<file path="src/rtl/dac_spi_driver_pkg.sv">
// Shared definitions for the DAC SPI driver: state encoding, frame width, default command.
// The LDAC state is present only when DAC_SPI_LDAC_EN is defined.
package dac_spi_pkg;

  localparam int FRAME_W = 16;
  localparam logic [3:0] DEFAULT_CTRL = 4'h0;

  typedef enum logic [2:0] {
    ST_IDLE     = 3'd0,
    ST_SETUP    = 3'd1,
    ST_SHIFT_LO = 3'd2,
    ST_SHIFT_HI = 3'd3,
    ST_HOLD     = 3'd4,
    ST_GAP      = 3'd5
`ifdef DAC_SPI_LDAC_EN
    , ST_LDAC   = 3'd6
`endif
  } dac_spi_state_e;

  // Frame layout: command nibble, DAC code, four don't-care zero bits.
  function automatic logic [FRAME_W-1:0] build_frame(input logic [3:0] ctrl,
                                                     input logic [7:0] code);
    return {ctrl, code, 4'b0000};
  endfunction

endpackage

</file>
<file path="src/rtl/dac_spi_driver_up_counter.sv">
// Generic synchronous up counter with clear and enable; clear wins over enable.
module up_counter #(
  parameter int W = 8
) (
  input  logic         clk,
  input  logic         reset,
  input  logic         clear,
  input  logic         en,
  output logic [W-1:0] count
);

  always_ff @(posedge clk) begin
    if (reset || clear) begin
      count <= '0;
    end else if (en) begin
      count <= count + W'(1);
    end
  end

endmodule

</file>
<file path="src/rtl/dac_spi_driver.sv">
// Serialises the pmic_core DAC code into 16-bit SPI frames whenever it changes.
// Optional DAC_SPI_LDAC_EN adds an ldac_n load strobe after each frame.
module dac_spi_driver
  import dac_spi_pkg::*;
#(
  parameter int         CLK_DIV = 2,
  parameter logic [3:0] CTRL    = DEFAULT_CTRL
) (
  input  logic       clk,
  input  logic       reset,
  input  logic [7:0] dac_code,
  output logic       sclk,
  output logic       mosi,
  output logic       cs_n,
  output logic       busy,
  output logic [2:0] state_dbg
`ifdef DAC_SPI_LDAC_EN
  ,
  output logic       ldac_n
`endif
);

  dac_spi_state_e       state;
  dac_spi_state_e       next_state;
  logic [7:0]           last_code;
  logic                 pending_init;
  logic [FRAME_W-1:0]   shift_reg;
  logic [3:0]           bit_idx;
  logic [7:0]           count;
  logic                 phase_done;
  logic                 start;
  logic                 cnt_clear;
  logic                 cnt_en;

  assign phase_done = (count == 8'(CLK_DIV - 1));
  assign start      = (state == ST_IDLE) && ((dac_code != last_code) || pending_init);
  assign cnt_clear  = (next_state != state);
  assign cnt_en     = (state != ST_IDLE);
  assign state_dbg  = state;

  up_counter #(.W(8)) u_phase_cnt (
    .clk   (clk),
    .reset (reset),
    .clear (cnt_clear),
    .en    (cnt_en),
    .count (count)
  );

  always_ff @(posedge clk) begin
    if (reset) begin
      state <= ST_IDLE;
    end else begin
      state <= next_state;
    end
  end

  always_comb begin
    next_state = state;
    case (state)
      ST_IDLE:     if (start) next_state = ST_SETUP;
      ST_SETUP:    if (phase_done) next_state = ST_SHIFT_HI;
      ST_SHIFT_LO: if (phase_done) next_state = ST_SHIFT_HI;
      ST_SHIFT_HI: if (phase_done) next_state = (bit_idx == 4'd0) ? ST_HOLD : ST_SHIFT_LO;
      ST_HOLD:     if (phase_done) next_state = ST_GAP;
`ifdef DAC_SPI_LDAC_EN
      ST_GAP:      if (phase_done) next_state = ST_LDAC;
      ST_LDAC:     if (phase_done) next_state = ST_IDLE;
`else
      ST_GAP:      if (phase_done) next_state = ST_IDLE;
`endif
      default:     next_state = ST_IDLE;
    endcase
  end

  // The code is sampled only in IDLE, so updates during a frame collapse to the latest value.
  always_ff @(posedge clk) begin
    if (reset) begin
      last_code    <= 8'h00;
      pending_init <= 1'b1;
      shift_reg    <= '0;
      bit_idx      <= 4'd0;
    end else if (start) begin
      last_code    <= dac_code;
      pending_init <= 1'b0;
      shift_reg    <= build_frame(CTRL, dac_code);
      bit_idx      <= 4'(FRAME_W - 1);
    end else if (state == ST_SHIFT_HI && phase_done) begin
      shift_reg    <= {shift_reg[FRAME_W-2:0], 1'b0};
      bit_idx      <= bit_idx - 4'd1;
    end
  end

  always_comb begin
    sclk = 1'b0;
    mosi = 1'b0;
    cs_n = 1'b1;
    busy = (state != ST_IDLE);
    case (state)
      ST_SETUP, ST_SHIFT_LO: begin
        cs_n = 1'b0;
        mosi = shift_reg[FRAME_W-1];
      end
      ST_SHIFT_HI: begin
        cs_n = 1'b0;
        sclk = 1'b1;
        mosi = shift_reg[FRAME_W-1];
      end
      ST_HOLD: cs_n = 1'b0;
      default: ;
    endcase
  end

`ifdef DAC_SPI_LDAC_EN
  assign ldac_n = (state != ST_LDAC);
`endif

endmodule

</file>
<file path="config.mk">
export PLATFORM = asap7
export DESIGN_NAME = dac_spi_driver
export DESIGN_NICKNAME = d
export VERILOG_FILES = /design/src/rtl/dac_spi_driver_pkg.sv /design/src/rtl/dac_spi_driver_up_counter.sv /design/src/rtl/dac_spi_driver.sv
export SDC_FILE = /design/constraint.sdc
export NUM_CORES = 1
export LEC_CHECK = 0
export BUFFER_PORTS_ARGS = -buffer_cell BUFx3_ASAP7_75t_R
export CORE_ASPECT_RATIO = 0.8
export CORE_MARGIN = 1.5
export CORE_UTILIZATION = 56
export CORNER = TC
export CTS_BUF_LIST = BUFx16f_ASAP7_75t_R
export DETAILED_ROUTE_END_ITERATION = 6
export PLACE_DENSITY = 0.77
export SLEW_MARGIN = 25
export SYNTH_ARGS = -nofsm -noshare
export SYNTH_HDL_FRONTEND = slang
export SYNTH_SLANG_ARGS = --single-unit
</file>
<file path="constraint.sdc">
# times in ps, capacitances in fF
create_clock -name clk -period 520 [get_ports clk]
set_input_delay 104 -clock clk [delete_from_list [all_inputs] [get_ports clk]]
set_output_delay 104 -clock clk [all_outputs]
set_load 2 [all_outputs]
</file>
### Word-level counts from Yosys, hierarchy flattened

Cells that the tools add are included.

* register bits after elaboration: 36
* latch bits: 0
* memory bits (writable): 0
* memory bits (read-only): 0
* input port bits: 10
* output and inout bits: 7
* logic and storage cells: 43
* memories: 0

* $add $sub $neg: 2
* $mul: 0
* div/mod/pow operators: 0
* $lt $le $gt $ge: 0
* equal/unequal tests: 8
* shifts and indexed selects: 0
* mux-type cells: 14
* bitwise logic cells: 0
* reduce and logical (&&, ||, !) cells: 12

Operators by type and width (count)
* 12-bit two-way mux: 2
* 3-bit two-way mux: 6
* 3-bit one-hot mux with 5 select lines: 1
* 8-bit by 1-bit adder with 8-bit output, second input constant: 1
* 8-bit by 1-bit equality test with 1-bit output, second input constant: 1
* 4-bit two-way mux: 2
* 8-bit != test: 1
* 3-bit by 2-bit equality test with 1-bit output, second input constant: 2
* 3-bit equality test, second input constant: 2
* 4-bit zero test: 1
* 2-bit OR reduction: 2
* 4-bit OR reduction: 1
* 4-bit by 1-bit subtractor with 4-bit output, second input constant: 1
* 3-bit by 1-bit equality test with 1-bit output, second input constant: 1
* 3-bit zero test: 1
* 1-bit two-way mux: 3
* 3-bit != test: 1
* 3-bit nonzero test: 1
* 3-bit OR reduction: 1
* 1-bit logical AND: 2
* 1-bit logical OR: 2
* 2-bit nonzero test: 1

### Logic depth before layout (Yosys ltp)

Gate-level depths: netlist (run 1).

* depth after elaboration: 7
* mapped depth: 7
* mapped depth without buffers: 6

### Modules after synthesis

From an unflattened synthesis (run 1), not the netlist that was laid out.

* cell total of the unflattened synthesis: 209
* area total of the unflattened synthesis: 27.367 sq um

Modules (own cells, without submodules)
* dac_spi_driver: instances 1, cells an instance 169, area each 22.278 sq um, sequential area each 8.165 sq um
* up_counter: instances 1, cells an instance 40, area each 5.088 sq um, sequential area each 2.333 sq um

### Worst setup path after synthesis (run 1)

Ideal clock, no wire load.

* kind: input -> register
* start point: in dac_code[0]
* end point: reg u_phase_cnt.count[1]
* library setup time: 20.5 ps
* arrival time: 305.7 ps
* data required time: 499.5 ps
* slack: 193.8 ps
* stages: 6
* buffers on the path: 0
* cell sequence: XNOR2x2 OR4x1 OA31x2 AO21x2 XNOR2x1 AND4x2

* longest elaborated chain between the ends: 7

RTL lines
* start: declaration: RTL line dac_spi_driver.sv:11 `input logic [7:0] dac_code,`
* 8-bit != test: RTL line dac_spi_driver.sv:36 `assign start = (state == ST_IDLE) && ((dac_code != last_code) || pending_init);`
* 1-bit logical OR: RTL line dac_spi_driver.sv:36
* 1-bit logical AND: RTL line dac_spi_driver.sv:36
* 3-bit two-way mux: RTL line dac_spi_driver.sv:60 `ST_IDLE: if (start) next_state = ST_SETUP;`
* 3-bit one-hot mux with 5 select lines: RTL line dac_spi_driver.sv:59 `case (state)`
* 3-bit != test: RTL line dac_spi_driver.sv:37 `assign cnt_clear = (next_state != state);`
* 1-bit logical OR: RTL line dac_spi_driver_up_counter.sv:13 `if (reset || clear) begin`
* end signal: assignment: RTL line dac_spi_driver_up_counter.sv:16 `count <= count + W'(1);`
* end: declaration: RTL line dac_spi_driver_up_counter.sv:9 `output logic [W-1:0] count`

Every way passes these cells.
A chain may end at the register's enable or synchronous reset.

### Worst setup path after layout (run 1)

* start point: reg state[2], in the netlist state_dbg[2]
* end point: reg u_phase_cnt.count[2]

* longest elaborated chain between the ends: 6
* elaborated cells between the ends (all ways): 17
* classes of those cells: eq/ne (6); mux (6); reduce/logical (5)

RTL lines
* start: declaration: RTL line dac_spi_driver.sv:23 `dac_spi_state_e state;`
* start signal: assignment: RTL line dac_spi_driver.sv:53 `state <= next_state;`
* 3-bit zero test: RTL line dac_spi_driver.sv:36, dac_spi_driver.sv:59
* 1-bit logical AND: RTL line dac_spi_driver.sv:36
* 3-bit two-way mux: RTL line dac_spi_driver.sv:60
* 3-bit one-hot mux with 5 select lines: RTL line dac_spi_driver.sv:59
* 3-bit != test: RTL line dac_spi_driver.sv:37
* 1-bit logical OR: RTL line dac_spi_driver_up_counter.sv:13

Several ways; a longest one is shown, not always the timed one.

==> flow_summary.yaml, run 1 <==
power_and_ir_drop:
  p_leak_nw: 26.7
  ir_drop_v: 0.00379
  powerDensity_mw_per_mm2: 7600
clocking:
  clk_pin_slew_worst_paths_ps: 10
  cts_made_buffers: 5
  cts_setup_buffers: 0
  clock-root-buffer: "BUFx16f"
  cts_sinks: 36
  cts_resized: 0
  cts_tree: "done"
  htreeDepth: 2
  clock_latency_ps: 40
  clk_path_buf_depth: 2
  holdBufCountCts: 0
place:
  place_inst: 241
  place_congestion: 0.505
  dp_hpwl_um: 306
  port_buffers: 16
cells_and_area:
  final_cell_mix: "DFFHQNx1, AND2x2, BUFx3"
  final_layout_size_suffix_gt1_share_pct: 39.5
  nets: 214
  largest_reg_flops: 12
  layoutNonFillerInstCount: 249
  final_common_cell: "DFFHQNx1"
  syn_to_final_growth_pct: 12.9
  diodes: 0
run:
  drv_cap: 0
timing:
  rsz0062_at_grt: "no"
  period_needed_ps: 374
  worst_pin_slew_ps: 111
  min_period_over_period_pct: 71.9
  slew_viol_final: 0
  timing_hold_violations_final: 0
  max_freq_mhz: 2680
  fin_skew_ps: 1.99
  setup-tns-final_ps: 0
  relSlewSlack_pct: 65.4
  finalSetupViolCount: 0
global_routing:
  grt_pass1_vias: 1568
  grt_pass1_wl_um: 691
  grt.overflow.total: 0
  grt_max_degree: 28
  grt_use_total_pct: 5.34
drt:
  wl_um: 411
  drc: 0
  firstDrtPassIters: 2
  drt-initial-drc-count: 19
  ant_nets: 0
  routed_via_density: 6.82
  vias: 1699
  wire_per_inst_um: 1.65
logic_synthesis:
  synth_compound_area_share_pct: 17.1
  yosysSeqAreaShare_pct: 38.8
  synth_comb_area_leader: "simple AND/OR/NAND/NOR gates"
  ys_ff_latch: 36
  yosys.area_share.adder_pct: 0
  synth_xor_area_share_pct: 10.2
  synthSimpleGateAreaFrac_pct: 29.1
  synth_cell_types: 32
  syn_inst: 191
  ys_warn_count: 1
  syn_nets: 201
  syn_avg_cell_area_um2: 0.142
  syn_area_um2: 27.1
status:
  outcome: "finished, final reports clean"
floorplanning:
  fp.dieH_um: 9.22
  initial_utilization_pct: 59.1
  core_area_um2: 45.9
  ioPinCount: 17
  fp-row-count: 22
  die-area_um2: 99.4
  fp.dieW_um: 10.8
setup_path:
  start_kind: "flip-flop"
  arrival_ps: 400
  crit_required_ps: 546
  path_max_fanout: 27
  worst-setup-path-type: "flip-flop to flip-flop"
  worst_setup_path_end_kind: "flip-flop"
hold_path:
  hp-class: "flip-flop to flip-flop"
## synth_stat cells
cell type  count  share of area (%)
XOR2x2         1               0.59
INVx1          7                1.1
OR3x1          9                2.9
AND3x1        14                4.5
XNOR2x1        2                1.3
BUFx2          4                1.1
INVx2          1               0.22
NAND2x2        1               0.54
BUFx4f         1               0.43
AND4x2         5                2.2
OR4x1          3                1.1
OAI21x1        2               0.86
AND2x4         1               0.54
OA211x2        1               0.43
XNOR2x2       14                8.3
BUFx6f         2                1.1
AOI21x1       11                4.7
OA31x2         1               0.81
NAND2x1       15                4.8
AND4x1         5                1.9
AND2x2        16                5.2
OR2x2          9                2.9
DFFHQNx1      36                 39
AO21x2         1               0.38
AO21x1         3               0.97
OA21x2         7                2.6
NOR3x1         1               0.59
AND5x1         3                1.3
NOR2x1         2               0.65
AO32x1         1               0.43
BUFx3          3               0.97
AOI211x1       9                5.8
## critical path: stages (launching register included)
cell,delay (ps)
DFFHQNx1,80
AND3x1,72
OA31x2,87
AO21x2,41
XNOR2x1,32
AND4x2,40
## final timing paths
path / endpoint / cells past startpoint / slack (ps) / startpoint
worst max-delay path: u_phase_cnt.count[2]$_SDFFE_PP0P_ / 5 / 146 / state_dbg[2]$_SDFF_PP0_
worst min-delay path: pending_init$_SDFFE_PP1P_ / 1 / 55 / pending_init$_SDFFE_PP1P_
worst max register to register: u_phase_cnt.count[2]$_SDFFE_PP0P_ / 5 / 146 / state_dbg[2]$_SDFF_PP0_
worst min register to register: pending_init$_SDFFE_PP1P_ / 1 / 55 / pending_init$_SDFFE_PP1P_
## stage by stage
step	util [%]	setup slack, ps	area [µm²]	total power [mW]	hold slack [ps]
4_1_cts	66.7	151	30.6	0.233	55.4
5_1_grt	66.7	133	30.6	0.239	57.4
3_3_place_gp	62.8	130	28.8	0.132	54.0
3_5_place_dp	62.8	125	28.8	0.132	55.2
2_1_floorplan	-	194	27.1	0.128	52.7
6_report	66.7	146	30.6	0.233	54.6
## area by class of cell
| class | instances | area (µm²) |
|---|---|---|
| Sequential cell | 36 | 10.5 |
| Inverter | 8 | 0.365 |
| Tap cell | 44 | 1.28 |
| Multi-Input combinational cell | 137 | 15.3 |
| Clock buffer | 5 | 1.60 |
| Timing Repair Buffer | 16 | 1.40 |
| Fill cell | 234 | 15.3 |
| Clock inverter | 3 | 0.175 |
## where the power goes
part	total [mW]	internal [mW]	switching (mW)
combinational	0.0365	0.0180	0.0185
sequential	0.0942	0.0897	0.00448
clock	0.102	0.0678	0.0341
total	0.233	0.176	0.0570
## layer usage
metal  wire [µm]  global-route usage [%]  share of wire [%]
M5             8                    1.32                1.9
M3           193                    9.47                 47
M6             0                       0                  0
M2           168                    12.8                 41
M4            40                    2.66                9.7
M7             0                       0                  0
## cells by family (layout without fill, tap and decap cells)
group,after synthesis,after routing
AOI/OAI and AO/OA,36,36
xor gates and xnor gates,17,17
buffers and inverters,18,32
DFF,36,36
and+or+nand+nor,84,84
(Power assumes the default switching activity.)
==> run 2: changes to the inputs <==
--- a/config.mk
+++ b/config.mk
@@ -5,14 +5,15 @@
 export SDC_FILE = /design/constraint.sdc
 export NUM_CORES = 1
 export LEC_CHECK = 0
+export ABC_AREA = 1
 export BUFFER_PORTS_ARGS = -buffer_cell BUFx3_ASAP7_75t_R
 export CORE_ASPECT_RATIO = 0.8
 export CORE_MARGIN = 1.5
-export CORE_UTILIZATION = 56
+export CORE_UTILIZATION = 55
 export CORNER = TC
 export CTS_BUF_LIST = BUFx16f_ASAP7_75t_R
 export DETAILED_ROUTE_END_ITERATION = 6
-export PLACE_DENSITY = 0.77
+export PLACE_DENSITY = 0.78
 export SLEW_MARGIN = 25
 export SYNTH_ARGS = -nofsm -noshare
 export SYNTH_HDL_FRONTEND = slang
==> constraint.sdc (replaced) <==
# times in ps, capacitances in fF
create_clock -name clk -period 315 [get_ports clk]
set_input_delay 63 -clock clk [delete_from_list [all_inputs] [get_ports clk]]
set_output_delay 63 -clock clk [all_outputs]
set_load 2 [all_outputs]
==> flow_summary.yaml, run 2 <==
status:
  outcome: "finished, final reports clean"
timing:
  timing_hold_violations_final: 0
  worst_pin_slew_ps: 75.7
  finalSetupViolCount: 0
  hold-worst-slack_ps: 52.2
  relSlewSlack_pct: 76.3
  rsz0062_at_grt: "no"
  fin_skew_ps: 2.50
  setup-tns-final_ps: 0
  max_freq_mhz: 3570
  min_period_over_period_pct: 89.0
  slew_viol_final: 0
  period_needed_ps: 280
logic_synthesis:
  synth_cell_types: 32
  synth_area_leaders: "DFFHQNx1, NOR2x1, NAND2x1"
  syn_nets: 262
  synth_common_cells: "DFFHQNx1, NOR2x1, NAND2x1, INVx1, XOR2x2"
  yosysMostFrequentCell: "DFFHQNx1"
  syn_area_um2: 33.0
  yosysSeqAreaShare_pct: 31.8
  ys_async_sr_fraction_pct: 0
  syn_avg_cell_area_um2: 0.131
  syn_inst: 252
  yosysTopAreaCellShare_pct: 31.8
  synth_top_area_cell: "DFFHQNx1"
  ys_ff_latch: 36
  synthFlopType: "DFFHQNx1"
  ys_warn_count: 1
cells_and_area:
  final_cell_mix: "DFFHQNx1, NOR2x1, NAND2x1"
  layoutNonFillerInstCount: 325
  final_common_cell: "DFFHQNx1"
  final_layout_size_suffix_gt1_share_pct: 32.4
  largest_reg_flops: 12
  fill_cells: 301
  nets: 284
  diodes: 0
  syn_to_final_growth_pct: 12.8
power_and_ir_drop:
  p_int_mw: 0.295
  p_sw_share_pct: 28.1
  p_comb_share_pct: 20.5
  clockPowerShare_pct: 41.5
  p_switching_mw: 0.116
  power_frac_seq_pct: 38.0
  p_leak_nw: 32.5
  ir_drop_v: 0.00472
  powerDensity_mw_per_mm2: 11000
setup_path:
  path_max_fanout: 9
  timing.rr.start: "state_dbg[0]$_SDFF_PP0_"
  arrival_ps: 217
  reg2reg_slack_ps: 38
  worst_setup_path_end_kind: "output pin"
  start_kind: "flip-flop"
  timing.rr.end: "bit_idx[0]$_SDFFE_PP0P_"
  path_cells: "NAND2x2 -> NOR2x2 -> OR2x2 -> BUFx3"
  crit_required_ps: 252
  rr_worst_depth: 7
  cp_slowest_cell: "DFFHQNx1"
  critPathMaxStageDelay_ps: 70
  worst-setup-path-type: "flip-flop to output pin"
clocking:
  clock-root-buffer: "BUFx16f"
  cts_tree: "done"
  cts_setup_buffers: 0
  holdBufCountCts: 0
  htreeDepth: 2
  cts_sinks: 36
  clock_latency_ps: 40
  cts_resized: 0
  cts_made_buffers: 5
  clk_pin_slew_worst_paths_ps: 10
  clk_path_buf_depth: 2
place:
  dp_hpwl_um: 367
  port_buffers: 16
  place_congestion: 0.527
  place_inst: 317
drt:
  wl_um: 473
  drc: 0
  vias: 1942
  routed_via_density: 5.98
  wire_per_inst_um: 1.46
  drt-initial-drc-count: 32
  firstDrtPassIters: 2
  ant_nets: 0
global_routing:
  grt_max_degree: 18
  grt_use_m4_pct: 2.42
  grt_pass1_vias: 1865
  busiest_layer: "M2"
  grtUsagem2_pct: 13.0
  grt_pass1_wl_um: 823
  grt.overflow.total: 0
  grt_use_total_pct: 5.44
  m3_usage_pct: 9.98
floorplanning:
  ioPinCount: 17
  fp.dieW_um: 11.7
  fp.dieH_um: 9.93
  initial_utilization_pct: 56.6
  die-area_um2: 116
  fp-row-count: 25
  core_area_um2: 58.3
hold_path:
  hold_path_depth: 2
  hold_end: "bit_idx[2]$_SDFFE_PP0P_"
  min_from: "reset"
  hp-class: "input port to flip-flop"
run:
  drv_cap: 0
## run 2: changes by cell type after synthesis, sizes merged, moves of 6 or more
cell / before / now
XOR2: 1 / 14
OR2: 9 / 2
OAI21: 2 / 10
OR3: 9 / 3
AND4: 10 / 1
AO21: 4 / 13
AND3: 14 / 2
XNOR2: 16 / 5
NOR2: 2 / 41
AOI211: 9 / 0
NAND2: 16 / 35
INV: 8 / 27
NOR3: 1 / 11
## run 2: layout make-up
class	count	area (µm²)	share of cell area, %
Clock buffer	5	1.60	4.30
Clock inverter	3	0.190	0.508
Inverter	27	1.31	3.52
Multi-Input combinational cell	178	19.9	53.3
Sequential cell	36	10.5	28.2
Tap cell	50	1.46	3.91
Timing Repair Buffer	26	2.33	6.26
## run 2: logic make-up (layout without fill, tap and decap cells)
| logic type | Yosys count | count (layout) | synth area share (%) |
|---|---|---|---|
| xor+xnor | 19 | 19 | 9.36 |
| buf+inv | 38 | 61 | 8.03 |
| flops | 36 | 36 | 31.8 |
| compound gates | 46 | 46 | 15.0 |
| simple gates | 113 | 113 | 35.9 |
## run 2: layer usage
layer  part of all wire, %  wire length, µm
M2                      44              210
M7                       0                0
M3                      46              216
M6                       0                0
M5                     1.5                7
M4                     8.0               38
## run 2: stage by stage
step                      setup WS, ps  power, mW  instance area [µm²]  util, %
after floorplan                   55.0      0.233                 33.0        -
after global placement            37.1      0.243                 35.5     60.9
after detailed placement          33.1      0.244                 35.5     60.9
after CTS                         32.7      0.413                 37.3     63.9
after global routing              26.0      0.422                 37.3     63.9
final                             34.7      0.411                 37.3     63.9
## run 2: power groups by stage
stage | clock network (mW) | logic, mW | registers [mW]
2_1_floorplan | 0 | 0.0754 | 0.158
3_3_place_gp | 0 | 0.0842 | 0.159
3_5_place_dp | 0 | 0.0845 | 0.159
4_1_cts | 0.172 | 0.0849 | 0.156
5_1_grt | 0.177 | 0.0883 | 0.156
6_report | 0.171 | 0.0841 | 0.156
## run 2: worst max-delay path, delay by kind of cell, from the launching register on
family / cells / cell delay (ps)
buffers and inverters: 1 / 19
DFF: 1 / 70
and+or+nand+nor: 3 / 88
## run 2: how the worst max path moves through the flow
stage / from / to / cells past startpoint
floorplan: u_phase_cnt.count[4]$_SDFFE_PP0P_ / shift_reg[12]$_SDFFE_PP0P_ / 8
finish: state_dbg[1]$_SDFF_PP0_ / cs_n / 4
global placement: state_dbg[1]$_SDFF_PP0_ / u_phase_cnt.count[4]$_SDFFE_PP0P_ / 7
CTS: state_dbg[1]$_SDFF_PP0_ / cs_n / 4
detailed placement: state_dbg[1]$_SDFF_PP0_ / u_phase_cnt.count[4]$_SDFFE_PP0P_ / 7
global route: state_dbg[1]$_SDFF_PP0_ / cs_n / 4
==> run 3: changes to the inputs <==
--- a/config.mk
+++ b/config.mk
@@ -7,7 +7,6 @@
 export LEC_CHECK = 0
 export ABC_AREA = 1
 export BUFFER_PORTS_ARGS = -buffer_cell BUFx3_ASAP7_75t_R
-export CORE_ASPECT_RATIO = 0.8
 export CORE_MARGIN = 1.5
 export CORE_UTILIZATION = 55
 export CORNER = TC
==> flow_summary.yaml, run 3 (same netlist as run 2, synthesis figures left out) <==
clocking:
  cts_setup_buffers: 0
  clock-root-buffer: "BUFx16f"
  cts_tree: "done"
  clk_path_buf_depth: 2
  cts_resized: 0
  cts_made_buffers: 5
  clock_latency_ps: 40
  holdBufCountCts: 0
  htreeDepth: 2
  cts_sinks: 36
  clk_pin_slew_worst_paths_ps: 11
power_and_ir_drop:
  ir_drop_v: 0.00405
  powerDensity_mw_per_mm2: 11500
  p_leak_nw: 32.8
setup_path:
  crit_family: "simple AND/OR/NAND/NOR gates"
  start_kind: "flip-flop"
  critPathBufInv: 1
  worst_setup_path_end_kind: "output pin"
  timing.rr.end: "u_phase_cnt.count[1]$_SDFFE_PP0P_"
  crit_required_ps: 252
  rr_worst_depth: 7
  arrival_ps: 238
  reg2reg_slack_ps: 26
  worst-setup-path-type: "flip-flop to output pin"
  critPathMaxStageDelay_ps: 78
  timing.rr.start: "state_dbg[1]$_SDFF_PP0_"
  cp_slowest_cell: "DFFHQNx1"
  path_max_fanout: 13
  path_cells: "NAND2x2 -> NOR2x2 -> OR2x2 -> BUFx3"
timing:
  period_needed_ps: 301
  hold-worst-slack_ps: 52.8
  fin_skew_ps: 2.27
  max_freq_mhz: 3320
  min_period_over_period_pct: 95.6
  rsz0062_at_grt: "no"
  finalSetupViolCount: 0
  setup-tns-final_ps: 0
  timing_hold_violations_final: 0
  relSlewSlack_pct: 76.6
  slew_viol_final: 0
  worst_pin_slew_ps: 74.8
place:
  place_congestion: 0.538
  port_buffers: 16
  dp_hpwl_um: 348
drt:
  wl_um: 465
  wl_m4_um: 23
  firstDrtPassIters: 2
  routed_via_density: 5.76
  ant_nets: 0
  m2_length_um: 205
  drt-initial-drc-count: 16
  drc: 0
  wire_per_inst_um: 1.41
  route.m3.wl_um: 221
  vias: 1900
global_routing:
  grt_pass1_wl_um: 794
  grt_pass1_vias: 1876
  grt_use_total_pct: 5.40
  grt.overflow.total: 0
  grt_max_degree: 18
floorplanning:
  fp.dieW_um: 10.8
  initial_utilization_pct: 56.6
  ioPinCount: 17
  die-area_um2: 116
  core_area_um2: 58.4
  fp-row-count: 28
  fp.dieH_um: 10.8
cells_and_area:
  fill_cells: 316
  syn_to_final_growth_pct: 13.9
  fin_util_pct: 64.5
  final_cell_mix: "DFFHQNx1, NOR2x1, NAND2x1"
  largest_reg_flops: 12
  final_common_cell: "DFFHQNx1"
  final_layout_size_suffix_gt1_share_pct: 32.1
  diodes: 0
  nets: 283
hold_path:
  hp-class: "input port to flip-flop"
  hold_end: "bit_idx[2]$_SDFFE_PP0P_"
  min_from: "reset"
  hold_path_depth: 2
status:
  outcome: "finished, final reports clean"
run:
  drv_cap: 0
[run 3: cell types whose count changed in the layout (fill, tap and decap cells not counted)]
cell	delta
BUFx3	-1
INVx2	-1
BUFx16f	+1
[run 3: how the worst max path moves through the flow]
stage | cells after the start | end | from | slack [ps]
global placement | 7 | u_phase_cnt.count[7]$_SDFFE_PP0P_ | state_dbg[1]$_SDFF_PP0_ | 25
global route | 4 | cs_n | state_dbg[1]$_SDFF_PP0_ | 7
detailed placement | 7 | u_phase_cnt.count[0]$_SDFFE_PP0P_ | state_dbg[1]$_SDFF_PP0_ | 22
CTS | 4 | cs_n | state_dbg[1]$_SDFF_PP0_ | 13
finish | 4 | cs_n | state_dbg[1]$_SDFF_PP0_ | 14
floorplan | 8 | shift_reg[12]$_SDFFE_PP0P_ | u_phase_cnt.count[4]$_SDFFE_PP0P_ | 55
[run 3: final cells by class]
type,instances,area [µm²],share of cell area (%)
clock buffer,6,1.92,5.11
clock inverter,2,0.131,0.349
inverter,27,1.31,3.49
multi-input combinational,178,19.9,52.8
sequential,36,10.5,27.9
tap,56,1.63,4.34
timing repair buffer,25,2.25,5.97
[run 3: metal layers]
| layer | GRT usage [%] | up-vias | part of all wire (%) |
|---|---|---|---|
| M1 | - | 828 | - |
| M2 | 12.0 | 1018 | 44 |
| M3 | 10.5 | 42 | 48 |
| M7 | 0 | - | 0 |
| M6 | 0 | 0 | 0 |
| M5 | 1.81 | 0 | 3.0 |
| M4 | 2.00 | 12 | 4.9 |
[run 3: power breakdown]
group / switching (mW) / total (mW) / internal, mW
combinational: 0.0490 / 0.0827 / 0.0337
clock: 0.0600 / 0.193 / 0.133
sequential: 0.00769 / 0.156 / 0.149
total: 0.117 / 0.432 / 0.315
[run 3: metrics by stage]
step	power, mW	worst slack (ps)	area [µm²]	instances
after global placement	0.242	25.1	35.6	322
after detailed placement	0.242	22.5	35.6	322
after floorplan	0.233	55.0	33.0	252
final	0.432	14.0	37.6	330
after global routing	0.443	7.29	37.6	330
after CTS	0.434	13.4	37.6	330
